==> src/rtl/pc_pkg.sv <==
// pc_pkg: shared definitions for the program counter with return stack.
//   pc_op_t        - the single operation executed in a given cycle
//   PC_WIDTH_DEF   - default address width
//   PC_DEPTH_DEF   - default return-stack depth
package pc_pkg;

  localparam int PC_WIDTH_DEF = 12;
  localparam int PC_DEPTH_DEF = 4;

  typedef enum logic [2:0] {
    OP_HOLD  = 3'd0,
    OP_COUNT = 3'd1,
    OP_LOAD  = 3'd2,
    OP_CALL  = 3'd3,
    OP_RET   = 3'd4
  } pc_op_t;

endpackage

==> src/rtl/pc_stack_return_stack.sv <==
// return_stack: DEPTH x WIDTH register-file LIFO holding return addresses.
// Ports:
//   clk    - system clock
//   reset  - synchronous active-high reset (clears level only)
//   push   - write wdata at the current level (ignored when full)
//   pop    - drop the top entry (ignored when empty)
//   wdata  - return address to push
//   rdata  - current top entry (meaningless while empty)
//   level  - number of valid entries, 0..DEPTH
//   full   - level == DEPTH
//   empty  - level == 0
module return_stack
  import pc_pkg::*;
#(
  parameter int WIDTH = PC_WIDTH_DEF,
  parameter int DEPTH = PC_DEPTH_DEF,
  parameter int LVL_W = $clog2(DEPTH + 1)
) (
  input  logic             clk,
  input  logic             reset,
  input  logic             push,
  input  logic             pop,
  input  logic [WIDTH-1:0] wdata,
  output logic [WIDTH-1:0] rdata,
  output logic [LVL_W-1:0] level,
  output logic             full,
  output logic             empty
);

  localparam int IDX_W = (DEPTH > 1) ? $clog2(DEPTH) : 1;

  logic [WIDTH-1:0] mem_r [DEPTH];
  logic [LVL_W-1:0] level_r;
  logic [IDX_W-1:0] wr_idx_s;
  logic [IDX_W-1:0] rd_idx_s;
  logic             full_s;
  logic             empty_s;
  logic             do_push_s;
  logic             do_pop_s;

  assign full_s    = (level_r == LVL_W'(DEPTH));
  assign empty_s   = (level_r == {LVL_W{1'b0}});
  // Illegal push/pop are swallowed here; the top turns them into sticky flags.
  assign do_push_s = push & ~full_s;
  assign do_pop_s  = pop & ~empty_s & ~push;

  // Index truncation is safe: a write only happens below DEPTH, a read only above 0.
  assign wr_idx_s = IDX_W'(level_r);
  assign rd_idx_s = IDX_W'(level_r - LVL_W'(1));

  // Occupancy counter.
  always_ff @(posedge clk) begin
    if (reset) begin
      level_r <= {LVL_W{1'b0}};
    end else if (do_push_s) begin
      level_r <= level_r + LVL_W'(1);
    end else if (do_pop_s) begin
      level_r <= level_r - LVL_W'(1);
    end else begin
      level_r <= level_r;
    end
  end

  // Storage array: not cleared by reset, contents are unobservable at level 0.
  always_ff @(posedge clk) begin
    if (do_push_s && !reset) begin
      mem_r[wr_idx_s] <= wdata;
    end
  end

  assign rdata = mem_r[rd_idx_s];
  assign level = level_r;
  assign full  = full_s;
  assign empty = empty_s;

endmodule

==> src/rtl/pc_stack.sv <==
// pc_stack: program counter with an integrated hardware return stack.
// Ports:
//   clk         - system clock
//   reset       - synchronous active-high reset, highest priority
//   in          - jump/call target address
//   nLoadEnable - active-low jump (out <= in)
//   countEnable - increment (out <= out + 1)
//   call        - push out+1, jump to in
//   ret         - jump to top of stack, pop
//   out         - registered program counter
//   level       - registered number of stacked return addresses
//   full/empty  - decoded from level
//   overflow    - sticky: call while full
//   underflow   - sticky: ret while empty
// Priority: call > ret > load > count > hold; losing requests are dropped.
module pc_stack
  import pc_pkg::*;
#(
  parameter int WIDTH = PC_WIDTH_DEF,
  parameter int DEPTH = PC_DEPTH_DEF,
  parameter int LVL_W = $clog2(DEPTH + 1)
) (
  input  logic             clk,
  input  logic             reset,
  input  logic [WIDTH-1:0] in,
  input  logic             nLoadEnable,
  input  logic             countEnable,
  input  logic             call,
  input  logic             ret,
  output logic [WIDTH-1:0] out,
  output logic [LVL_W-1:0] level,
  output logic             full,
  output logic             empty,
  output logic             overflow,
  output logic             underflow
);

  pc_op_t           op_s;
  logic [WIDTH-1:0] out_r;
  logic [WIDTH-1:0] inc_s;
  logic [WIDTH-1:0] top_s;
  logic             push_s;
  logic             pop_s;
  logic             full_s;
  logic             empty_s;
  logic             overflow_r;
  logic             underflow_r;

  // Fixed-priority decode of the request lines into one operation.
  always_comb begin
    op_s = OP_HOLD;
    if (call) begin
      op_s = OP_CALL;
    end else if (ret) begin
      op_s = OP_RET;
    end else if (!nLoadEnable) begin
      op_s = OP_LOAD;
    end else if (countEnable) begin
      op_s = OP_COUNT;
    end else begin
      op_s = OP_HOLD;
    end
  end

  // Wraps modulo 2^WIDTH; also used as the pushed return address.
  assign inc_s  = out_r + WIDTH'(1);
  assign push_s = (op_s == OP_CALL);
  assign pop_s  = (op_s == OP_RET);

  return_stack #(
    .WIDTH (WIDTH),
    .DEPTH (DEPTH),
    .LVL_W (LVL_W)
  ) u_return_stack (
    .clk   (clk),
    .reset (reset),
    .push  (push_s),
    .pop   (pop_s),
    .wdata (inc_s),
    .rdata (top_s),
    .level (level),
    .full  (full_s),
    .empty (empty_s)
  );

  // Program counter register.
  always_ff @(posedge clk) begin
    if (reset) begin
      out_r <= {WIDTH{1'b0}};
    end else begin
      case (op_s)
        OP_CALL:  out_r <= full_s  ? out_r : in;
        OP_RET:   out_r <= empty_s ? out_r : top_s;
        OP_LOAD:  out_r <= in;
        OP_COUNT: out_r <= inc_s;
        OP_HOLD:  out_r <= out_r;
        default:  out_r <= out_r;
      endcase
    end
  end

  // Sticky error flags; they never block later valid operations.
  always_ff @(posedge clk) begin
    if (reset) begin
      overflow_r  <= 1'b0;
      underflow_r <= 1'b0;
    end else begin
      overflow_r  <= overflow_r  | (push_s & full_s);
      underflow_r <= underflow_r | (pop_s & empty_s);
    end
  end

  assign out       = out_r;
  assign full      = full_s;
  assign empty     = empty_s;
  assign overflow  = overflow_r;
  assign underflow = underflow_r;

endmodule

==> config.mk <==
export PLATFORM = asap7
export DESIGN_NAME = pc_stack
export DESIGN_NICKNAME = d
export VERILOG_FILES = /design/src/rtl/pc_pkg.sv /design/src/rtl/pc_stack_return_stack.sv /design/src/rtl/pc_stack.sv
export SDC_FILE = /design/constraint.sdc
export NUM_CORES = 1
export LEC_CHECK = 0
export ABC_AREA = 1
export BUFFER_PORTS_ARGS = -buffer_cell BUFx2_ASAP7_75t_R
export CAP_MARGIN = 20
export CORE_ASPECT_RATIO = 0.9
export CORE_MARGIN = 1
export CORE_UTILIZATION = 25
export CORNER = BC
export CTS_BUF_LIST = BUFx16f_ASAP7_75t_R
export CTS_CLUSTER_DIAMETER = 5
export DETAILED_ROUTE_END_ITERATION = 12
export PLACE_DENSITY = 0.47
export SYNTH_ARGS = -nofsm -noshare
export SYNTH_HDL_FRONTEND = slang
export SYNTH_HIERARCHICAL = 1
export SYNTH_MINIMUM_KEEP_SIZE = 0
export SYNTH_SLANG_ARGS = --single-unit
==> constraint.sdc <==
# times in ps, capacitances in fF
create_clock -name clk -period 255 [get_ports clk]
set_clock_uncertainty 15 [all_clocks]
set_input_delay 25.5 -clock clk [delete_from_list [all_inputs] [get_ports clk]]
set_output_delay 25.5 -clock clk [all_outputs]
set_load 2 [all_outputs]
### After elaboration in Yosys (flattened, before gate mapping)

Memory sizes are Yosys's and may differ from the RTL's.
Cells that the tools add are included.

* register bits after elaboration: 17
* memory bits (writable): 48
* bits of input ports: 18
* output and inout port bits: 19
* word-level logic and storage cells: 42
* memories kept: 1

* add/subtract/negate cells: 3
* equal/unequal tests: 7
* muxes and demuxes: 11
* bitwise logic cells: 10
* reductions and logical operators: 6

Memory list
* u_return_stack.mem_r: words 4, bits a word 12, rd ports 1, clocked after Yosys merged registers in 0, wr ports 1, line pc_stack_return_stack.sv:32 `logic [WIDTH-1:0] mem_r [DEPTH];`

Operator list (number)
* one-hot mux 12 bit (4 select lines): 1
* 2-to-1 mux 12 bit: 2
* adder 12 x 1 -> 12 bit (second input constant): 1
* 2-to-1 mux 3 bit: 4
* == test 3 x 2 -> 1 bit (second input constant): 2
* == test 3 bit (second input constant): 2
* AND 1 bit: 5
* != test 2 bit (second input constant): 2
* nonzero test 4 bit: 1
* adder 3 x 1 -> 3 bit (second input constant): 1
* == test 3 x 1 -> 1 bit (second input constant): 1
* logical NOT 3 bit: 1
* 2-to-1 mux 1 bit: 3
* inverter 1 bit: 3
* AND reduction 3 bit: 1
* subtractor 3 x 1 -> 3 bit (second input constant): 1
* 2-to-1 mux 2 bit: 1
* bitwise OR 1 bit: 2
* nonzero test 2 bit: 1
* logical AND 1 bit: 1
* logical NOT 1 bit: 1

### Depth between registers and ports, before layout

Gate-level depths: netlist (run 1).

* depth after elaboration: 9
* gate-level depth with buffers: 10
* gate-level depth less buffers: 8

### By module

The synthesis (run 1) kept the hierarchy.

Modules (own cells, without submodules)
* return_stack: times used 1, cells an instance 304, area an instance 38.652 um^2, sequential area each 14.872 um^2
* pc_stack: times used 1, cells an instance 173, area an instance 18.808 um^2, sequential area each 4.082 um^2

### Worst setup path after synthesis (run 1)

OpenSTA, ideal clock, no wires.

* path kind: flip-flop to flip-flop
* from: register u_return_stack.level_r[1], in the netlist u_return_stack/level[1]
* to: register out_r[0], in the netlist out[0]
* library setup time: 10.7 ps
* arrival time: 190.8 ps
* required time: 229.3 ps
* slack: 38.4 ps
* stages on the path, launching flop included: 9
* path buffers: 1
* clock period less this slack: 216.6 ps
* path through: DFFHQNx1 -> INVx1 -> NOR2x1 -> BUFx2 -> AO22x1 -> AO21x1 -> AO32x1 -> NOR2x1 -> AOI21x1

* word-level cells in the longest chain between the ends: 4
* elaborated cells between the ends (all ways): 9
* classes of those cells: add/sub: 1; eq/ne: 3; mux: 2; reduce/logical: 2; memory: 1

RTL lines
* start, declared: line pc_stack_return_stack.sv:33 `logic [LVL_W-1:0] level_r;`
* start signal, assigned: line pc_stack_return_stack.sv:54 `level_r <= {LVL_W{1'b0}};`
* start signal, assigned: line pc_stack_return_stack.sv:56 `level_r <= level_r + LVL_W'(1);`
* start signal, assigned: line pc_stack_return_stack.sv:58 `level_r <= level_r - LVL_W'(1);`
* subtractor 3 x 1 -> 3 bit: line pc_stack_return_stack.sv:49 `assign rd_idx_s = IDX_W'(level_r - LVL_W'(1));`
* memory read (4 x 12 bit)
* named net top_s[0]: line pc_stack.sv:41 `logic [WIDTH-1:0] top_s;`
* 2-to-1 mux 12 bit: line pc_stack.sv:93 `OP_RET: out_r <= empty_s ? out_r : top_s;`
* one-hot mux 12 bit (4 select lines): line pc_stack.sv:91 `case (op_s)`
* end signal, assigned: line pc_stack.sv:92 `OP_CALL: out_r <= full_s ? out_r : in;`
* end signal, assigned: line pc_stack.sv:93
* end signal, assigned: line pc_stack.sv:94 `OP_LOAD: out_r <= in;`
* end, declared: line pc_stack.sv:39 `logic [WIDTH-1:0] out_r;`

The timed path passes the listed nets, and every way through them passes these cells. The select of a mux whose other input is x is not followed.
A chain may end at the register's enable or synchronous reset.

### Worst setup path in the final report (run 1)

* from: register u_return_stack.level_r[1], in the netlist u_return_stack/level[1]
* to: memory u_return_stack/mem_r[1][7] (netlist name)

* word-level cells in the longest chain between the ends: 6

RTL lines
* == test 3 bit: line pc_stack_return_stack.sv:41 `assign full_s = (level_r == LVL_W'(DEPTH));`
* inverter 1 bit: line pc_stack_return_stack.sv:44 `assign do_push_s = push & ~full_s;`
* AND 1 bit: line pc_stack_return_stack.sv:44
* logical AND 1 bit: line pc_stack_return_stack.sv:66 `if (do_push_s && !reset) begin`
* 2-to-1 mux 1 bit: line pc_stack_return_stack.sv:66
* 2-to-1 mux 1 bit (implied by the code): line pc_stack_return_stack.sv:67 `mem_r[wr_idx_s] <= wdata;`
* end, declared: line pc_stack_return_stack.sv:32

Several ways; a longest one is shown, not always the timed one.

==> results.json, run 1 <==
{
  "cp_cell_sequence": "NAND2x2 > OAI21x1 > NOR2x2 > NAND2x2 > NAND2x1 > OAI21x1",
  "syn_nets": 495,
  "tns_ps": 0,
  "pwr-share-comb": 0.333,
  "fmax_mhz": 4170,
  "hold_violations": 1,
  "grtUsageTotal": 0.04867,
  "drt_iter0_drc": 48,
  "cts_resized": 0,
  "whs_ps": -0.01954,
  "power_density_nw_per_um2": 26700,
  "ys_seq_area_frac": 0.3299,
  "worst_ir_drop_vdd_uv": 7922,
  "synth.largest_area_cell": "DFFHQNx1",
  "critPathRequiredTime_ps": 264,
  "grt_pass1_wl_mm": 1.821,
  "seqPwrFrac": 0.375,
  "start_kind": "flip-flop",
  "switching_share": 0.3402,
  "cts_hold_buf": 5,
  "ys_warn_count": 33,
  "synth_area_leaders": "DFFHQNx1, OAI21x1, INVx1",
  "postCtsSetupBuffers": 0,
  "worst_slew_pin_slew_ps": 144.0,
  "syn2layout_area_growth_pct": 13.70,
  "failed_checks": "negative hold slack",
  "endpoint_kind": "flip-flop",
  "pwr-share-clk": 0.292,
  "slowest_stage": "DFFHQNx1",
  "relSlewSlack": 0.5499,
  "placed_cells": 609,
  "p_int_uw": 1151,
  "numCtsBuffers": 9,
  "gr-total-overflow": 0,
  "critPathMaxFanout": 24,
  "clock_latency_ps": 37,
  "antennaDiodeCount": 0,
  "wl_per_cell_um": 1.765,
  "die_x_um": 17.98,
  "dieArea_um2": 294.5,
  "crit_arrival_ps": 249,
  "gp_congestion": 0.5127,
  "clockBufferDepth": 2,
  "syn_area_per_cell_um2": 0.1205,
  "cts_tree": "done",
  "start_util": 0.2569,
  "core-area_um2": 223.7,
  "cts.sinks": 65,
  "clk_pin_slew_worst_paths_ps": 8,
  "synth_cells": 477,
  "drive_gt1_frac": 0.2186,
  "maxSlewViolCount": 0,
  "final_nets": 539,
  "die_h_um": 16.38,
  "netlist_area_um2": 57.46,
  "ant_nets": 0,
  "placement.io_buffers": 36,
  "totalWireLength_mm": 1.112,
  "rsz0062_at_grt": "false",
  "worstSetupPathType": "flip-flop to flip-flop",
  "cap_violations": 0,
  "root_buffer": "BUFx16f",
  "hold_path_class": "primary input to flip-flop",
  "min_period_over_period": 0.9403,
  "cts_max_level": 3,
  "max_stage_delay_ps": 53,
  "synth_seq_cells": 65,
  "setup_viol": 0,
  "num_io_pins": 37,
  "num_vias": 3787,
  "viasPerCell": 6.011,
  "grt_pass1_vias": 3763,
  "leakage_uw": 0.03900,
  "firstDrtPassIters": 2,
  "finalNonFillerCells": 630,
  "drc": 0,
  "p_switching_uw": 593.6,
  "fin_crit_ps": 239.8,
  "row_count": 52,
  "hpwl_um": 874,
  "synth_top_cell_area_share": 0.3299,
  "yosysUniqueCellTypes": 25,
  "status": "finished with violations",
  "grt_max_degree": 25
}
-- state kept, by name, indices dropped and copies added (netlist names) --
signal                count
underflow                 1
u_return_stack/level      3
out                      12
u_return_stack/mem_r     48
overflow                  1
-- per-layer routing --
| metal | share of wire | global-route usage | wire (um) |
|---|---|---|---|
| M3 | 0.45 | 0.09082 | 499 |
| M2 | 0.48 | 0.1207 | 536 |
| M5 | 0.017 | 0.007776 | 19 |
| M4 | 0.051 | 0.01804 | 57 |
| M7 | 0 | 0 | 0 |
| M6 | 0 | 0 | 0 |
-- power groups by stage --
| stage | clock [uW] | sequential [uW] | combinational, uW |
|---|---|---|---|
| 2_1_floorplan | 0 | 657 | 521 |
| 4_1_cts | 515 | 655 | 586 |
| 3_5_place_dp | 0 | 664 | 582 |
| 6_report | 510 | 654 | 580 |
| 3_3_place_gp | 0 | 664 | 576 |
| 5_1_grt | 528 | 661 | 617 |
-- synthesized netlist by cell type --
library cell	n
AND2x2	11
AND3x1	5
AO21x1	25
AO22x1	12
AO32x1	1
AOI21x1	19
AOI221x1	1
BUFx12f	4
BUFx2	6
BUFx3	1
BUFx6f	7
DFFHQNx1	65
INVx1	106
INVx2	5
NAND2x1	49
NAND2x2	22
NAND3x1	6
NOR2x1	39
NOR2x2	4
OA21x2	1
OAI21x1	70
OAI22x1	9
OR2x2	1
OR4x1	2
XOR2x2	6
-- metrics by stage --
stage / area (um^2) / power (uW) / worst slack, ps / hold WS (ps) / utilization
finish: 65.33 / 1745 / 15.22 / -0.01954 / 0.2921
global route: 65.33 / 1805 / 4.077 / 1.139 / 0.2921
CTS: 65.33 / 1756 / 18.16 / 0.001402 / 0.2921
detailed placement: 61.69 / 1246 / 18.97 / 30.36 / 0.2758
global placement: 61.69 / 1240 / 22.70 / 30.51 / 0.2758
floorplan: 57.46 / 1179 / 38.44 / 20.38 / -
-- area by class of cell --
type | count | area, um^2
Fill cell | 1069 | 158.3
Multi-Input combinational cell | 283 | 30.98
Sequential cell | 65 | 18.95
Inverter | 111 | 4.928
Timing Repair Buffer | 51 | 4.155
Tap cell | 104 | 3.033
Clock buffer | 9 | 2.887
Clock inverter | 7 | 0.3937
-- worst paths after layout --
| kind | start | end | slack [ps] | depth (start not counted) |
|---|---|---|---|---|
| hold / removal | in[11] | out[11] | -0.02 | 5 |
| setup reg to reg | u_return_stack/level[1] | u_return_stack/mem_r[1][7] | 15 | 6 |
| setup / recovery | u_return_stack/level[1] | u_return_stack/mem_r[1][7] | 15 | 6 |
| hold reg to reg | u_return_stack/mem_r[1][9] | u_return_stack/mem_r[1][9] | 31 | 3 |
-- cells by family (layout without fill, tap and decap cells) --
| logic type | count (synthesis) | after routing | synth area share |
|---|---|---|---|
| flip-flops | 65 | 65 | 0.3299 |
| AND/OR/NAND/NOR | 139 | 139 | 0.2461 |
| buffers and inverters | 129 | 178 | 0.1309 |
| AO/OA/AOI/OAI | 138 | 138 | 0.2763 |
| XOR/XNOR | 6 | 6 | 0.01675 |
-- cells in the final DEF (no fill, tap or decap), drive strengths merged --
cell    instances
BUF            60
OAI22           9
AO21           25
AND2           11
NOR2           43
XOR2            6
AO22           12
OA21            1
OAI21          70
NAND2          71
AND3            5
AOI221          1
AO32            1
INV           118
OR4             2
AOI21          19
OR2             1
DFFHQN         65
NAND3           6
-- critical path, delay by kind of cell (launching register included) --
| kind | cells | cell delay, ps |
|---|---|---|
| compound gates | 2 | 35 |
| flops | 1 | 53 |
| simple gates | 4 | 111 |
(Power assumes the default switching activity.)
==> run 2, diff against run 1 <==
- ABC_AREA: 1 -> not set
==> run 2 against run 1 <==
Effect of this change:
- the flow now finishes without violations
- hold slack improved by 1.9 ps
- area after synthesis decreased by 13%
- synthesized cell count decreased by 17%
- highest routed layer unchanged
- count of clock-buffer cells in the layout unchanged
- flip-flop and latch count unchanged
- die area decreased by 12%
- critical path depth unchanged
==> results.json, run 2 <==
{
  "pwr-share-comb": 0.260,
  "ys_async_sr_fraction": 0,
  "postCtsSetupBuffers": 0,
  "maxSlewViolCount": 0,
  "preCtsSetupSlack_ps": 20.43,
  "ys_seq_area_frac": 0.3799,
  "min_period_over_period": 0.9117,
  "final_cell_mix": "DFFHQNx1, AO21x1, NOR2x1, BUFx2, INVx1",
  "fmax_mhz": 4301,
  "largest_register_ffs": 48,
  "drt_iter0_drc": 83,
  "critPathRequiredTime_ps": 267,
  "switching_share": 0.2806,
  "synth_most_common_cell": "DFFHQNx1",
  "clk_pin_slew_worst_paths_ps": 9,
  "endpoint_kind": "flip-flop",
  "grt_max_degree": 25,
  "crit_family": "compound AO/OA/AOI/OAI gates",
  "setup_viol": 0,
  "cp_cell_sequence": "AND3x4 > AO22x1 > AO21x1 > BUFx3 > NAND2x1 > OA211x2",
  "power_density_nw_per_um2": 27520,
  "hold_path_class": "primary input to flip-flop",
  "status": "finished, final reports clean",
  "drt-m2-wl_um": 522,
  "antennaDiodeCount": 0,
  "grt_pass1_wl_mm": 1.780,
  "core-area_um2": 196.5,
  "ant_nets": 0,
  "cts_resized": 0,
  "syn2layout_area_growth_pct": 15.52,
  "cap_violations": 0,
  "synth_top_cell_area_share": 0.3799,
  "cts_tree": "done",
  "firstDrtPassIters": 3,
  "slowest_stage": "DFFHQNx1",
  "hpwl_um": 834.4,
  "rsz0062_at_grt": "false",
  "tns_ps": 0,
  "critPathMaxFanout": 9,
  "start_kind": "flip-flop",
  "fin_crit_ps": 232.5,
  "syn_nets": 414,
  "grtUsageTotal": 0.05427,
  "clockBufferDepth": 2,
  "p_int_uw": 1141,
  "wl_m4_um": 75,
  "dieArea_um2": 260.2,
  "synth_common_cells": "DFFHQNx1, AO21x1, NOR2x1",
  "drive_gt1_frac": 0.3478,
  "synth_cells": 396,
  "yosysUniqueCellTypes": 36,
  "layout_setup_ws_ps": 22.52,
  "post_dp_cell_area_um2": 54.30,
  "relSlewSlack": 0.7789,
  "row_count": 49,
  "seqPwrFrac": 0.420,
  "critPathBufInv": 1,
  "start_util": 0.2540,
  "largest_register": "u_return_stack/mem_r",
  "viasPerCell": 6.645,
  "netlist_area_um2": 49.89,
  "dr_wl_m3_um": 519,
  "ff_latch_area_um2": 18.95,
  "fin_area_um2": 57.63,
  "worstSetupPathType": "flip-flop to flip-flop",
  "clock_latency_ps": 37,
  "num_io_pins": 37,
  "worst_ir_drop_vdd_uv": 8665,
  "cts.sinks": 65,
  "root_buffer": "BUFx16f",
  "synth_seq_cells": 65,
  "gp_congestion": 0.5492,
  "cts_max_level": 3,
  "mostFrequentLayoutCell": "DFFHQNx1",
  "totalWireLength_mm": 1.141,
  "leakage_uw": 0.03566,
  "synth.largest_area_cell": "DFFHQNx1",
  "die_h_um": 15.40,
  "final_nets": 450,
  "pwr-share-clk": 0.320,
  "num_vias": 3555,
  "crit_arrival_ps": 245,
  "n_fill_cell": 898,
  "die_x_um": 16.89,
  "multiInputGateArea_um2": 26.75,
  "drc": 0,
  "synthFlopType": "DFFHQNx1",
  "ys_warn_count": 33,
  "p_switching_uw": 444.9,
  "worst_slew_pin_slew_ps": 70.76,
  "placement.io_buffers": 36,
  "wl_per_cell_um": 2.133,
  "max_stage_delay_ps": 59,
  "numCtsBuffers": 9,
  "cts_hold_buf": 1,
  "grt_pass1_vias": 3390,
  "gr-total-overflow": 0,
  "syn_area_per_cell_um2": 0.1260,
  "synth_area_leaders": "DFFHQNx1, AO21x1, NOR2x1",
  "hold_violations": 0
}
## run 2: cell count changes after synthesis, sizes merged, moves of 9 or more
cell   previous run  this run
AO21             25        60
AO22             12         1
AOI21            19         1
INV             111        37
NAND2            71        29
OA21              1        30
OA211             0        16
OAI21            70        15
OAI22             9         0
OR2               1        12
OR3               0        13
XNOR2             0         9
## run 2: path summary, 6_finish.rpt
check	slack, ps	depth (start not counted)	start	end
max reg2reg	23	6	u_return_stack/level[1]	out[4]
min reg2reg	30	2	u_return_stack/mem_r[2][11]	u_return_stack/mem_r[2][11]
max	23	6	u_return_stack/level[1]	out[4]
min	2	3	reset	out[11]
## run 2: logic make-up (layout without fill, tap and decap cells)
kind of cell / after synthesis / in the layout / synth area share
AO/OA/AOI/OAI: 136 / 136 / 0.2820
XOR/XNOR: 10 / 10 / 0.03302
buffers and inverters: 63 / 104 / 0.08387
flip-flops: 65 / 65 / 0.3799
AND/OR/NAND/NOR: 122 / 122 / 0.2212
## run 2: layer usage
metal	up-vias	global-route usage	share of wire
M1	1418	-	-
M2	1952	0.1334	0.46
M3	157	0.1022	0.45
M4	28	0.01875	0.066
M5	0	0.01046	0.022
M6	0	0	0
M7	-	0	0
## run 2: power groups by stage
stage | registers [uW] | clock network (uW) | logic (uW)
after floorplan | 665 | 0 | 364
after global placement | 675 | 0 | 411
after detailed placement | 675 | 0 | 413
after CTS | 667 | 513 | 416
after global routing | 672 | 527 | 435
final | 666 | 507 | 413
## run 2: worst reg2reg max path, stage delays in order, from the launching register on
cell      delay (ps)
DFFHQNx1          59
AND3x4            36
AO22x1            23
AO21x1            33
BUFx3             29
NAND2x1            9
OA211x2           21
## run 2: stage by stage
step,util,total power (uW),std cells,hold WS [ps]
2_1_floorplan,-,1029,396,5.765
3_3_place_gp,0.2764,1086,518,29.83
3_5_place_dp,0.2764,1087,518,29.59
4_1_cts,0.2934,1595,535,1.971
5_1_grt,0.2934,1634,535,1.297
6_report,0.2934,1586,535,1.920
## run 2: final cells by class
type	count	share of cell area
Timing Repair Buffer	51	0.07109
Multi-Input combinational cell	268	0.4642
Clock inverter	7	0.006577
Inverter	37	0.02960
Clock buffer	9	0.05009
Tap cell	98	0.04958
Sequential cell	65	0.3289
